===== config.mk =====
export PLATFORM = asap7
export DESIGN_NAME = ir_bus_command_if
export DESIGN_NICKNAME = d
export VERILOG_FILES = /design/src/rtl/ir_bus_command_if.sv
export SDC_FILE = /design/constraint.sdc
export NUM_CORES = 1
export LEC_CHECK = 0
export BUFFER_PORTS_ARGS = -buffer_cell BUFx2_ASAP7_75t_R
export CAP_MARGIN = 10
export CORE_ASPECT_RATIO = 1.75
export CORE_MARGIN = 0.5
export CORE_UTILIZATION = 45
export CORNER = TC
export DETAILED_ROUTE_END_ITERATION = 8
export PLACE_DENSITY = 0.7
export SLEW_MARGIN = 20
export SYNTH_ARGS = -nofsm -noshare
export SYNTH_HDL_FRONTEND = slang
export SYNTH_SLANG_ARGS = --single-unit

===== constraint.sdc =====
# times in ps, capacitances in fF
create_clock -name clk -period 856 [get_ports clk]
set_input_delay 171.2 -clock clk [delete_from_list [all_inputs] [get_ports clk]]
set_output_delay 171.2 -clock clk [all_outputs]
set_load 1 [all_outputs]

===== src/rtl/ir_bus_command_if.sv =====
`default_nettype none
// +----------------------------------------------------------------------------+
// | ir_bus_command_if: bus-mapped COMMAND/SEND_PACKET front end for the IR tx. |
// | STATUS readback via macro IR_READBACK_EN.   Rev 1.0                        |
// +----------------------------------------------------------------------------+
module ir_bus_command_if #(
  parameter logic [7:0]  BaseAddr    = 8'h90,
  parameter int unsigned SendPeriod  = 5_000_000,
  parameter int unsigned HoldPackets = 20
) (
  input  logic       clk,
  input  logic       rst,
  input  logic [7:0] bus_addr,
  input  logic [7:0] bus_data_in,
  input  logic       bus_we,
  input  logic       bus_re,
  output logic [7:0] bus_data_out,
  output logic       bus_data_oe,
  output logic [3:0] command,
  output logic       send_packet
);

  typedef enum logic [0:0] {DISABLED = 1'b0, RUNNING = 1'b1} state_t;

  localparam int              WD_W       = (HoldPackets < 1) ? 1 : $clog2(HoldPackets + 1);
  localparam logic [22:0]     LAST_COUNT = 23'(SendPeriod - 1);
  localparam logic [WD_W-1:0] WD_LIMIT   = WD_W'(HoldPackets);
  localparam logic [WD_W-1:0] WD_LAST    = WD_W'(HoldPackets - 1);
  localparam logic [7:0]      CMD_ADDR   = BaseAddr;
  localparam logic [7:0]      CTRL_ADDR  = BaseAddr + 8'd1;

  state_t          state;
  state_t          next_state;
  logic [22:0]     period_cnt;
  logic [WD_W-1:0] wd_cnt;
  logic            wd_flag;
  logic            cmd_we;
  logic            ctrl_we;
  logic            one_shot;
  logic            wrap;
  logic            fire;
  logic [3:0]      cmd_clean;

  assign cmd_we   = bus_we && (bus_addr == CMD_ADDR);
  assign ctrl_we  = bus_we && (bus_addr == CTRL_ADDR);
  assign one_shot = ctrl_we && bus_data_in[1];
  assign wrap     = (state == RUNNING) && (period_cnt == LAST_COUNT);

  // Opposing direction bits cancel each other rather than reaching the car.
  assign cmd_clean[1:0] = (bus_data_in[1:0] == 2'b11) ? 2'b00 : bus_data_in[1:0];
  assign cmd_clean[3:2] = (bus_data_in[3:2] == 2'b11) ? 2'b00 : bus_data_in[3:2];

  always_ff @(posedge clk) begin
    if (rst) state <= DISABLED;
    else     state <= next_state;
  end

  // Suppressing on the registered pulse keeps SEND_PACKET from ever going back-to-back.
  always_comb begin
    next_state = state;
    fire       = 1'b0;
    if (ctrl_we) next_state = bus_data_in[0] ? RUNNING : DISABLED;
    fire = (wrap || one_shot) && !send_packet;
  end

  always_ff @(posedge clk) begin
    if (rst) begin
      period_cnt  <= '0;
      send_packet <= 1'b0;
    end else begin
      send_packet <= fire;
      if (one_shot || next_state == DISABLED) period_cnt <= '0;
      else if (state == RUNNING)              period_cnt <= wrap ? 23'd0 : period_cnt + 23'd1;
    end
  end

  always_ff @(posedge clk) begin
    if (rst) begin
      command <= 4'd0;
      wd_cnt  <= '0;
      wd_flag <= 1'b0;
    end else if (cmd_we) begin
      command <= cmd_clean;
      wd_cnt  <= '0;
      wd_flag <= 1'b0;
    end else if (fire && wd_cnt != WD_LIMIT) begin
      wd_cnt <= wd_cnt + 1'b1;
      if (wd_cnt == WD_LAST) begin
        command <= 4'd0;
        wd_flag <= 1'b1;
      end
    end
  end

`ifdef IR_READBACK_EN
  localparam logic [7:0] STAT_ADDR = BaseAddr + 8'd2;
  logic status_rd;
  logic unused_inputs;

  assign status_rd     = bus_re && (bus_addr == STAT_ADDR);
  assign unused_inputs = ^bus_data_in[7:4];

  always_ff @(posedge clk) begin
    if (rst) begin
      bus_data_oe  <= 1'b0;
      bus_data_out <= 8'h00;
    end else begin
      bus_data_oe  <= status_rd;
      bus_data_out <= status_rd ? {2'b00, wd_flag, (state == RUNNING), command} : 8'h00;
    end
  end
`else
  logic unused_inputs;

  assign unused_inputs = ^{bus_data_in[7:4], bus_re};
  assign bus_data_oe   = 1'b0;
  assign bus_data_out  = 8'h00;
`endif

endmodule
`default_nettype wire


Word-level counts from Yosys, hierarchy flattened
Cells that the tools add are included.
{"block": "totals", "regBits": 34, "output_inout_bits": 14, "elab_cells": 37}
{"block": "classes", "n_addsub": 2, "eq_ne": 7, "mux": 8, "n_bitwise": 1, "n_reduce_logical": 14}
{"operator": "$add 23x1->23 const B", "count": 1}
{"operator": "$eq 23x23->1 const B", "count": 1}
{"operator": "$mux 23", "count": 1}
{"operator": "$eq 8x8->1 const B", "count": 2}
{"operator": "$mux 4", "count": 3}
{"operator": "$logic_and 1x1->1", "count": 6}
{"operator": "$add 5x1->5 const B", "count": 1}
{"operator": "$eq 5x5->1 const B", "count": 1}
{"operator": "$ne 5x5->1 const B", "count": 1}
{"operator": "$eq 2x2->1 const B", "count": 2}
{"operator": "$mux 2", "count": 2}
{"operator": "$reduce_bool 2->1", "count": 2}
{"operator": "$reduce_or 2->1", "count": 2}
{"operator": "$logic_or 1x1->1", "count": 2}
{"operator": "$mux 1", "count": 2}
{"operator": "$reduce_and 2->1", "count": 1}
{"operator": "$logic_not 1->1", "count": 1}
{"operator": "$not 1->1", "count": 1}

Depth between registers and ports, before layout
Gate-level depths: netlist of the first run.
{"block": "logic_depth", "ltp_word": 8, "depth_mapped": 8}

Worst setup path before layout of the first run
OpenSTA, ideal clock, no wires.
{"block": "synth_timing", "kind": "register to register", "start": "register state", "end": "register period_cnt[22]", "t_arrival_ps": 366.9, "required_ps": 841.4, "setup_slack_ps": 474.6, "path_stages_with_launch": 9, "n_path_buf": 2, "period_less_slack_ps": 381.4, "cell_sequence": "DFFHQNx1 -> OR5x1 -> BUFx3 -> OR4x1 -> BUFx3 -> OR5x1 -> OR5x1 -> XOR2x2 -> AND2x4"}
{"block": "synth_between", "elab_chain_cells": 4, "elab_cells_between_ends": 6, "cone_classes": "mux: 2; bitwise: 1; reduce/logical: 3"}
{"item": "start: declaration", "line_no": "32", "source": "state_t state;"}
{"item": "start signal: assignment", "line_no": "55", "source": "else state <= next_state;"}
{"item": "$mux 1", "line_no": "62", "source": "if (ctrl_we) next_state = bus_data_in[0] ? RUNNING : DISABLED;"}
{"item": "$not 1->1", "line_no": "72", "source": "if (one_shot || next_state == DISABLED) period_cnt <= '0;"}
{"item": "$logic_or 1x1->1", "line_no": "72"}
{"item": "$reduce_or 2->1 (no line)"}
{"item": "end signal: assignment", "line_no": "73", "source": "else if (state == RUNNING) period_cnt <= wrap ? 23'd0 : period_cnt + 23'd1;"}
{"item": "end: declaration", "line_no": "34", "source": "logic [22:0] period_cnt;"}
Parallel ways exist; a longest one is shown, timed or not.
A chain may end at the register's enable or synchronous reset.

Worst setup path after layout of the first run
{"block": "layout_timing", "start": "input port bus_addr[1]", "end": "register period_cnt[14]"}
{"block": "layout_between", "elab_chain_cells": 6, "elab_cells_between_ends": 7, "cone_classes": "eq/ne: 1; mux: 1; bitwise: 1; reduce/logical: 4"}
{"item": "start: declaration", "line_no": "13", "source": "input logic [7:0] bus_addr,"}
{"item": "$eq 8x8->1 *", "line_no": "45", "source": "assign ctrl_we = bus_we && (bus_addr == CTRL_ADDR);"}
{"item": "$logic_and 1x1->1 *", "line_no": "45"}
{"item": "$mux 1", "line_no": "62"}
{"item": "$not 1->1", "line_no": "72"}
{"item": "$logic_or 1x1->1 *", "line_no": "72"}
{"item": "$reduce_or 2->1 (no line) *"}
Every way passes the cells marked *; elsewhere a longest branch is shown, timed or not.

==> results of run 1 <==
## sequential cells by signal, indices dropped and copies added (netlist names)
name         cells
send_packet      1
state            1
period_cnt      23
wd_cnt           5
command          4
## kinds of logic (layout without fill, tap and decap cells)
| logic type | Yosys count | after routing | share of synthesized area (%) |
|---|---|---|---|
| flops | 34 | 34 | 41.0 |
| compound gates | 20 | 20 | 10.2 |
| simple gates | 91 | 91 | 35.4 |
| buf+inv | 38 | 51 | 8.56 |
| xor+xnor | 7 | 7 | 4.64 |
| other cells | 1 | 9 | 0.181 |
## final cells by class
| type | instances | area, sq um |
|---|---|---|
| Fill cell | 312 | 24.0 |
| Multi-Input combinational cell | 118 | 12.2 |
| Sequential cell | 34 | 9.91 |
| Tap cell | 70 | 2.04 |
| Timing Repair Buffer | 19 | 1.39 |
| Inverter | 25 | 1.09 |
| Clock buffer | 7 | 0.510 |
| Tie cell | 9 | 0.394 |
## critical path, delay by kind of cell
family	cells	cell delay (ps)
buffers and inverters	2	25
AOI/OAI and AO/OA	2	130
and+or+nand+nor	3	134
## path summary, 6_finish.rpt
path	start	slack [ps]	to
max	bus_addr[1]	439	period_cnt[14]$_SDFFE_PP0P_
min	command[3]$_SDFFE_PP0P_	51	command[3]$_SDFFE_PP0P_
max reg2reg	state$_SDFF_PP0_	450	period_cnt[22]$_SDFFE_PP0P_
min reg2reg	command[3]$_SDFFE_PP0P_	51	command[3]$_SDFFE_PP0P_
## placed cells by master (no fill, tap or decap), types with 4 or more instances in the layout
cell       n
INVx1     25
NAND2x1   18
TIELOx1    9
OA211x2    4
BUFx2     26
OR3x1      9
OR2x2      8
OAI21x1    8
OR4x1     11
AND2x2     6
AND3x1    24
AND4x1     4
XNOR2x2    4
DFFHQNx1  34
OR5x1      4
## stage by stage
stage	hold WS (ps)	worst slack (ps)	cell area (sq um)
detailed placement	51.6	383	27.0
floorplan	50.2	475	24.5
global placement	51.5	383	27.0
global route	52.4	429	27.5
CTS	51.3	438	27.5
finish	51.4	439	27.5
## routing by layer
layer,vias to the layer above,part of all wire [%],routed length (um),track usage (%)
M7,-,0,0,0
M6,0,0,0,0
M5,0,4.6,17,3.64
M4,22,3.8,14,2.07
M3,53,57,211,16.6
M2,845,34,125,12.4
M1,675,-,-,-
## power by group
part | switching, uW | internal [uW] | total [uW]
Combinational | 1.83 | 1.36 | 3.21
Clock | 14.5 | 8.25 | 22.7
Sequential | 0.0107 | 46.6 | 46.7
Total | 16.3 | 56.3 | 72.6
==> out/summary.txt, run 1 <==
Wire per inst = 1.31 um
Fraction of layout cells with a size suffix above 1 = 26.4%
Worst-case clock buffer depth = 2
Die W = 6.54 um
Min cycle time layout = 417 ps
# setup viols final = 0
Die H = 10.7 um
Clock latency on the worst-skew pair = 50 ps
Fmax = 2400 MHz
IO Pins = 34
Synth Warn # = 1
Global-route wire length before repair = 640 um
Clock Skews = 3.62 ps
Sink Count = 34
Total power = 72.6 uW
CTS tree = built
Routed Antenna Nets = 0
Synth Register Bits = 34
Sequential share of the synthesized area = 41.0%
GPL Wtd Cong = 0.517
Postcts setup bufs = 0
Peak supply drop = 1.26 mV
Reg clk slew, reported paths = 29 ps
Root buf cell = BUFx2
Number of cells after detailed placement = 275
Nets = 232
Post-Route WL = 370 um
Core area = 51.5 sq um
Synth area leaders = DFFHQNx1 41%, AND3x1 8.7%, NAND2x1 6.5%, OR4x1 4.6%, INVx1 4.5%
CTS Hold Bufs = 0
Final slew viol count = 0
Initial Util = 46.9%
Hold Crit Depth = 1
Die Area = 70.0 sq um
Post-detail-place hpwl = 291 um
Commonest cells in the synthesized netlist = 34 x DFFHQNx1, 25 x INVx1, 24 x AND3x1
Critical path type = input port to flop
Most instantiated library cell after synthesis = DFFHQNx1
Cts repair resizes = 0
Drt initial violations = 42
Normalized max-slew margin = 43.8%
CP endpoint kind = flop
Hold Vio Cnt, Final = 0
CP max-delay cell = AOI211x1
Drt drc = 0
Rows = 35
Power density cells = 2640 nW/um^2
Req. time, crit path = 902 ps
CP most frequent cell = AND4x1
Via count = 1595
Pin count of the biggest net entering global routing = 19
Post-Synthesis Cells = 191
Max_cap viols = 0
Leading area contributor after synthesis = DFFHQNx1
Worst hold path type = flop to flop
RSZ-0062 raised after global routing = no
Crit path arrival time = 463 ps
CTS Buf Count = 5
Yosys cell types = 26
Grt ovf = 0
Diodes inserted = 0
Status = finished clean
Worst R2R Path Depth = 6
Crit start category = input port
Final period utilization = 48.7%
Port-buffer cells = 19
Worst-margin pin slew = 180 ps
Static Leak = 0.0230 uW
Crit-path max cell delay = 88 ps
Top cell type's share of synthesized area = 41.0%
Mean Syn Cell Area = 0.127 sq um
Area delta synth->final = 13.7%
Fin util = 53.4%
Post-Syn Area = 24.2 sq um
Vias in the first global route = 1653
Worst Path Max Fanout = 18
Vias per cell = 5.66
Drt first pass iters = 2
H-Tree Level Count = 2
FFs w/ async S/R, synth = 0%
Total Negative Setup Slacks = 0 ps
Prevailing post-synth register cell = DFFHQNx1
GR Util All Layers = 7.23%
Non-filler instance count after layout = 282
Worst path cell trace = BUFx2 -> INVx1 -> AND4x1 -> AND4x1 -> AOI211x1 -> AND2x2 -> OA211x2
Power figures use the tool's default switching activity.
==> run 2, diff against run 1 <==
==> constraint.sdc (replaced) <==
# times in ps, capacitances in fF
create_clock -name clk -period 410 [get_ports clk]
set_input_delay 82 -clock clk [delete_from_list [all_inputs] [get_ports clk]]
set_output_delay 82 -clock clk [all_outputs]
set_load 1 [all_outputs]
==> run 2 against run 1 <==
Net effect:
- hold slack worse by 2.3 ps
- die area unchanged
- via count down 0.75%
- power up 110%
- routed wire length up 1.4%
- setup slack worse by 390 ps
- cell area up 1.2%
- critical path type is now flop to flop
- largest power group unchanged
- highest routed layer unchanged
==> out/summary.txt, run 2 (synthesis gave the netlist of run 1 again) <==
Status = finished clean
CP max-delay cell = DFFHQNx1
Worst path cell trace = OR5x1 -> OR4x1 -> OR5x1 -> OR5x1 -> XOR2x2 -> AND2x4
M4 WL = 12 um (-14%)
Most frequent cells in the layout = 34 x DFFHQNx1, 25 x INVx1, 24 x AND3x1, 24 x BUFx2, 18 x NAND2x1
Clock latency on the worst-skew pair = 50 ps (about the same)
Combinational Power Share = 4.5% (about the same)
M3 wire len = 220 um (+4.3%)
Crit-path max cell delay = 70 ps (-19 ps)
Largest register FFs = 23 (unchanged)
Sw power = 33.9 uW (+110%)
Static Leak = 0.0238 uW (+3.6%)
Core area = 51.5 sq um (unchanged)
CP top delay family = simple AND/OR/NAND/NOR gates
Grt ovf = 0 (unchanged)
Postcts setup bufs = 0 (unchanged)
Die Area = 70.0 sq um (unchanged)
Port-buffer cells = 19 (unchanged)
Routed Antenna Nets = 0 (unchanged)
Worst R2R Path Depth = 6 (unchanged)
Initial Util = 46.9% (unchanged)
Clock Skews = 3.92 ps (+0.298 ps)
Non-filler instance count after layout = 285 (+1.1%)
Fraction of layout cells with a size suffix above 1 = 27.4% (+1.0 points)
Hold Crit Depth = 2 (+1)
Critical path buffer and inverter count = 0 (-2)
Int Power = 117 uW (+110%)
Hold Vio Cnt, Final = 0 (unchanged)
Drt drc = 0 (unchanged)
Number of cells after detailed placement = 279 (+1.5%)
CP most frequent cell = OR5x1
Critical path depth = 6 (-1)
Vias in the first global route = 1630 (-1.4%)
Root buf cell = BUFx2
CTS Buf Count = 5 (unchanged)
RSZ-0062 raised after global routing = no
Worst-case clock buffer depth = 2 (unchanged)
Cts repair resizes = 0 (unchanged)
Via count = 1583 (-0.75%)
Pin count of the biggest net entering global routing = 18 (-1)
Sink Count = 34 (unchanged)
Area delta synth->final = 15.0%
CP endpoint kind = flop
Power density cells = 5430 nW/um^2 (+110%)
Max_cap viols = 0 (unchanged)
Drt first pass iters = 2 (unchanged)
Most common cell after layout, fill and taps aside = DFFHQNx1
Crit path arrival time = 401 ps (-63 ps)
IO Pins = 34 (unchanged)
Post-Route WL = 375 um (+1.4%)
Post-detail-place hpwl = 294 um (+1.1%)
CTS Hold Bufs = 0 (unchanged)
Vias per cell = 5.55 (-1.8%)
Die H = 10.7 um (unchanged)
Final period utilization = 88.1%
Drt initial violations = 38 (-9.5%)
Peak supply drop = 2.15 mV (+70%)
Biggest regs = period_cnt (23), wd_cnt (5), command (4)
# setup viols final = 0 (unchanged)
Worst Path Max Fanout = 6 (-12)
Reg clk slew, reported paths = 29 ps (about the same)
Worst-margin pin slew = 56.5 ps (-123 ps)
Wire length on M2 = 128 um (+2.4%)
Global-route wire length before repair = 645 um (+0.78%)
Rows = 35 (unchanged)
Total Negative Setup Slacks = 0 ps (unchanged)
Fmax = 2770 MHz
CTS tree = built
GPL Wtd Cong = 0.518 (+0.25%)
Final slew viol count = 0 (unchanged)
Min cycle time layout = 361 ps
Wire per inst = 1.32 um (+0.28%)
Diodes inserted = 0 (unchanged)
Sw Share = 22.4% (-0.092 points)
Critical path type = flop to flop
GR Util All Layers = 7.27% (+0.037 points)
Largest register by flop count = period_cnt
Die W = 6.54 um (unchanged)
Normalized max-slew margin = 82.3% (+39 points)
Req. time, crit path = 450 ps (-453 ps)
Nets = 236 (+1.7%)
Clock power frac = 31.1% (-0.2 points)
H-Tree Level Count = 2 (unchanged)
Worst hold path type = input port to flop
Seq pwr share = 64.5% (+0.2 points)
Crit start category = flop
run 2: layer usage:
| layer | share of wire, % | vias to the layer above | GRT usage, % |
|---|---|---|---|
| M1 | - | 682 | - |
| M2 | 34 | 826 | 12.9 |
| M3 | 59 | 54 | 16.9 |
| M4 | 3.2 | 21 | 1.89 |
| M5 | 3.7 | 0 | 3.03 |
| M6 | 0 | 0 | 0 |
| M7 | 0 | - | 0 |
run 2: power groups by stage:
stage / clock network [uW] / registers [uW] / logic, uW
4_1_cts: 47.5 / 97.4 / 6.71
2_1_floorplan: 0 / 102 / 4.92
5_1_grt: 49.5 / 97.4 / 7.15
3_5_place_dp: 0 / 102 / 6.69
3_3_place_gp: 0 / 102 / 6.65
6_report: 46.9 / 97.4 / 6.73
run 2: through the flow:
| stage | hold slack (ps) | cell area, sq um | power [uW] | util [%] | worst slack, ps |
|---|---|---|---|---|---|
| after floorplan | 50.2 | 24.5 | 107 | - | 28.6 |
| after global placement | 51.5 | 27.3 | 108 | 53.0 | 52.7 |
| after detailed placement | 51.6 | 27.3 | 108 | 53.0 | 52.2 |
| after CTS | 47.1 | 27.8 | 152 | 54.0 | 47.8 |
| after global routing | 47.3 | 27.8 | 154 | 54.0 | 38.2 |
| final | 49.1 | 27.8 | 151 | 54.0 | 48.8 |
run 2: final timing paths:
path,endpoint,start,slack (ps)
hold reg to reg,command[0]$_SDFFE_PP0P_,command[0]$_SDFFE_PP0P_,51
hold / removal,state$_SDFF_PP0_,rst,49
setup reg to reg,period_cnt[22]$_SDFFE_PP0P_,period_cnt[8]$_SDFFE_PP0P_,49
setup / recovery,period_cnt[22]$_SDFFE_PP0P_,period_cnt[8]$_SDFFE_PP0P_,49
run 2: final cells by class:
type / count / area [sq um]
well taps: 70 / 2.04
repair buffers: 23 / 1.74
multi-input cells: 118 / 12.2
inverters: 25 / 1.09
fillers: 289 / 23.7
clock buffers: 6 / 0.481
tie cells: 9 / 0.394
flip-flops and latches: 34 / 9.91
==> run 3, diff against run 2 <==
--- a/config.mk
+++ b/config.mk
@@ -12,8 +12,8 @@
 export CORE_UTILIZATION = 45
 export CORNER = TC
 export DETAILED_ROUTE_END_ITERATION = 8
+export GPL_TIMING_DRIVEN = 0
 export PLACE_DENSITY = 0.7
-export SLEW_MARGIN = 20
 export SYNTH_ARGS = -nofsm -noshare
 export SYNTH_HDL_FRONTEND = slang
 export SYNTH_SLANG_ARGS = --single-unit
==> run 3 against run 2 <==
Net effect:
- core utilization up 1.9 points
- clock-buffer cell count up 2
- critical path depth up 2
- sequential power about the same
- setup slack worse by 38 ps
- non-clock buffer count up 10
- power up 9.1%
- routed wire length up 2.9%
- first-iteration DRC count up 13%
- die area unchanged
- register-to-register slack worse by 38 ps
- critical path type unchanged
==> out/summary.txt, run 3 (synthesis gave the netlist of run 1 again) <==
Grt ovf = 0 (unchanged)
GPL Wtd Cong = 0.528 (+1.9%)
Largest register by flop count = period_cnt
Clock latency on the worst-skew pair = 52 ps (+2 ps)
Area of the multi-input gates = 12.2 sq um (unchanged)
Largest register FFs = 23 (unchanged)
Pre-CTS worst setup slack = 13.8 ps (-38.4 ps)
R2R Path Start = period_cnt[1]$_SDFFE_PP0P_
Die H = 10.7 um (unchanged)
Reg clk slew, reported paths = 33 ps (+4 ps)
Normalized max-slew margin = 70.5% (-12 points)
Max_cap viols = 0 (unchanged)
Root buf cell = BUFx2
Core area = 51.5 sq um (unchanged)
Post-Route WL = 386 um (+2.9%)
Fin util = 55.8% (+1.9 points)
Fmax = 2500 MHz (-9.5%)
Worst R2R Path Depth = 8 (+2)
Placed Area = 27.9 sq um (+2.0%)
Most frequent cells in the layout = 34 x BUFx2, 34 x DFFHQNx1, 25 x INVx1
H-Tree Level Count = 2 (unchanged)
Wire per inst = 1.30 um (-1.2%)
Worst path cell trace = OR5x1 -> BUFx3 -> OR4x1 -> BUFx3 -> OR5x1 -> OR5x1 -> XOR2x2 -> AND2x4
Worst hold path type = input port to flop
Worst-case clock buffer depth = 2 (unchanged)
Total Negative Setup Slacks = 0 ps (unchanged)
Biggest regs = period_cnt (23), wd_cnt (5), command (4)
Crit-path max cell delay = 68 ps (about the same)
CP most frequent cell = OR5x1
RSZ-0062 raised after global routing = no
GR Util All Layers = 7.45% (+0.18 points)
Static Leak = 0.0255 uW (+6.8%)
CP top delay family = simple AND/OR/NAND/NOR gates
Req. time, crit path = 451 ps (+2 ps)
Total power = 165 uW (+9.1%)
Status = finished clean
Vias per cell = 5.52 (-0.71%)
Final slew viol count = 0 (unchanged)
CTS tree = built
Peak supply drop = 2.38 mV (+11%)
Drt first pass iters = 2 (unchanged)
Final WS setup = 10.8 ps (-38.0 ps)
Hold path start = rst
Min cycle time layout = 399 ps (+38.0 ps)
Vias in the first global route = 1665 (+2.1%)
Crit start category = flop
CP max-delay cell = OR5x1
M3 wire len = 216 um (-1.8%)
IO Pins = 34 (unchanged)
Worst Path Max Fanout = 8 (+2)
Drt initial violations = 43 (+13%)
Routed Antenna Nets = 0 (unchanged)
M4 WL = 14 um (+17%)
Worst-margin pin slew = 94.4 ps (+37.9 ps)
Initial Util = 46.9% (unchanged)
Drt drc = 0 (unchanged)
RR Endpoint = period_cnt[22]$_SDFFE_PP0P_
Post-detail-place hpwl = 303 um (+3.0%)
Clock Skews = 4.27 ps (+0.354 ps)
Critical path depth = 8 (+2)
Power density cells = 5730 nW/um^2 (+5.4%)
Wire length on M2 = 134 um (+4.7%)
Global-route wire length before repair = 651 um (+0.93%)
CP endpoint kind = flop
Diodes inserted = 0 (unchanged)
# setup viols final = 0 (unchanged)
Final Cell Area = 28.8 sq um (+3.5%)
FF-to-FF setup slack = 11 ps (-38 ps)
CTS Hold Bufs = 0 (unchanged)
Rows = 35 (unchanged)
Crit path arrival time = 441 ps (+40 ps)
Pin count of the biggest net entering global routing = 11 (-7)
Critical path buffer and inverter count = 2 (+2)
CTS Buf Count = 5 (unchanged)
Hold Path Sink = state$_SDFF_PP0_
Nets = 246 (+4.2%)
DR top layer = M5
Die Area = 70.0 sq um (unchanged)
Hold Vio Cnt, Final = 0 (unchanged)
Fraction of layout cells with a size suffix above 1 = 31.3% (+3.8 points)
Port-buffer cells = 18 (-1)
Via count = 1638 (+3.5%)
Critical path type = flop to flop
Area delta synth->final = 19.0%
Sink Count = 34 (unchanged)
Final period utilization = 97.4% (+9.3 points)
Sequential cell area = 9.91 sq um (unchanged)
Hold Crit Depth = 2 (unchanged)
FILL cells = 317 (+9.7%)
Die W = 6.54 um (unchanged)
## run 3: report_power, final
part	internal [uW]	leakage (uW)	switching, uW
combinational	3.98	0.0173	4.17
clock	25.6	0.000750	33.7
sequential	97.3	0.00743	0.0169
## run 3: layer usage
metal / GRT usage, % / vias to the layer above
M1: - / 704
M2: 12.9 / 857
M3: 16.8 / 53
M4: 2.19 / 24
M5: 3.94 / 0
M6: 0 / 0
M7: 0 / -
## run 3: worst max path at each step
stage	from	end	slack [ps]
2_1_floorplan	state$_SDFF_PP0_	period_cnt[22]$_SDFFE_PP0P_	29
3_3_place_gp	state$_SDFF_PP0_	period_cnt[22]$_SDFFE_PP0P_	13
3_5_place_dp	state$_SDFF_PP0_	period_cnt[22]$_SDFFE_PP0P_	14
4_1_cts	state$_SDFF_PP0_	period_cnt[22]$_SDFFE_PP0P_	7
5_1_grt	period_cnt[1]$_SDFFE_PP0P_	period_cnt[22]$_SDFFE_PP0P_	0.6
6_report	period_cnt[1]$_SDFFE_PP0P_	period_cnt[22]$_SDFFE_PP0P_	11
## run 3: metrics by stage
| stage | hold slack, ps | instances |
|---|---|---|
| global route | 42.4 | 297 |
| floorplan | 50.2 | 199 |
| detailed placement | 51.7 | 287 |
| CTS | 43.6 | 295 |
| global placement | 51.5 | 287 |
| finish | 43.6 | 297 |
## run 3: layout make-up
type | count | area share, %
Tie cell | 9 | 1.37
Tap cell | 70 | 7.09
Buffer | 13 | 3.39
Sequential cell | 34 | 34.4
Multi-Input combinational cell | 118 | 42.2
Clock buffer | 8 | 2.48
Inverter | 25 | 3.80
Timing Repair Buffer | 20 | 5.17
## run 3: timing repair
action,in CTS,in global routing
setup endpoints to repair,0,1
endpoints found under the hold margin,0,0
setup buffers,0,2
gates resized for setup,0,0
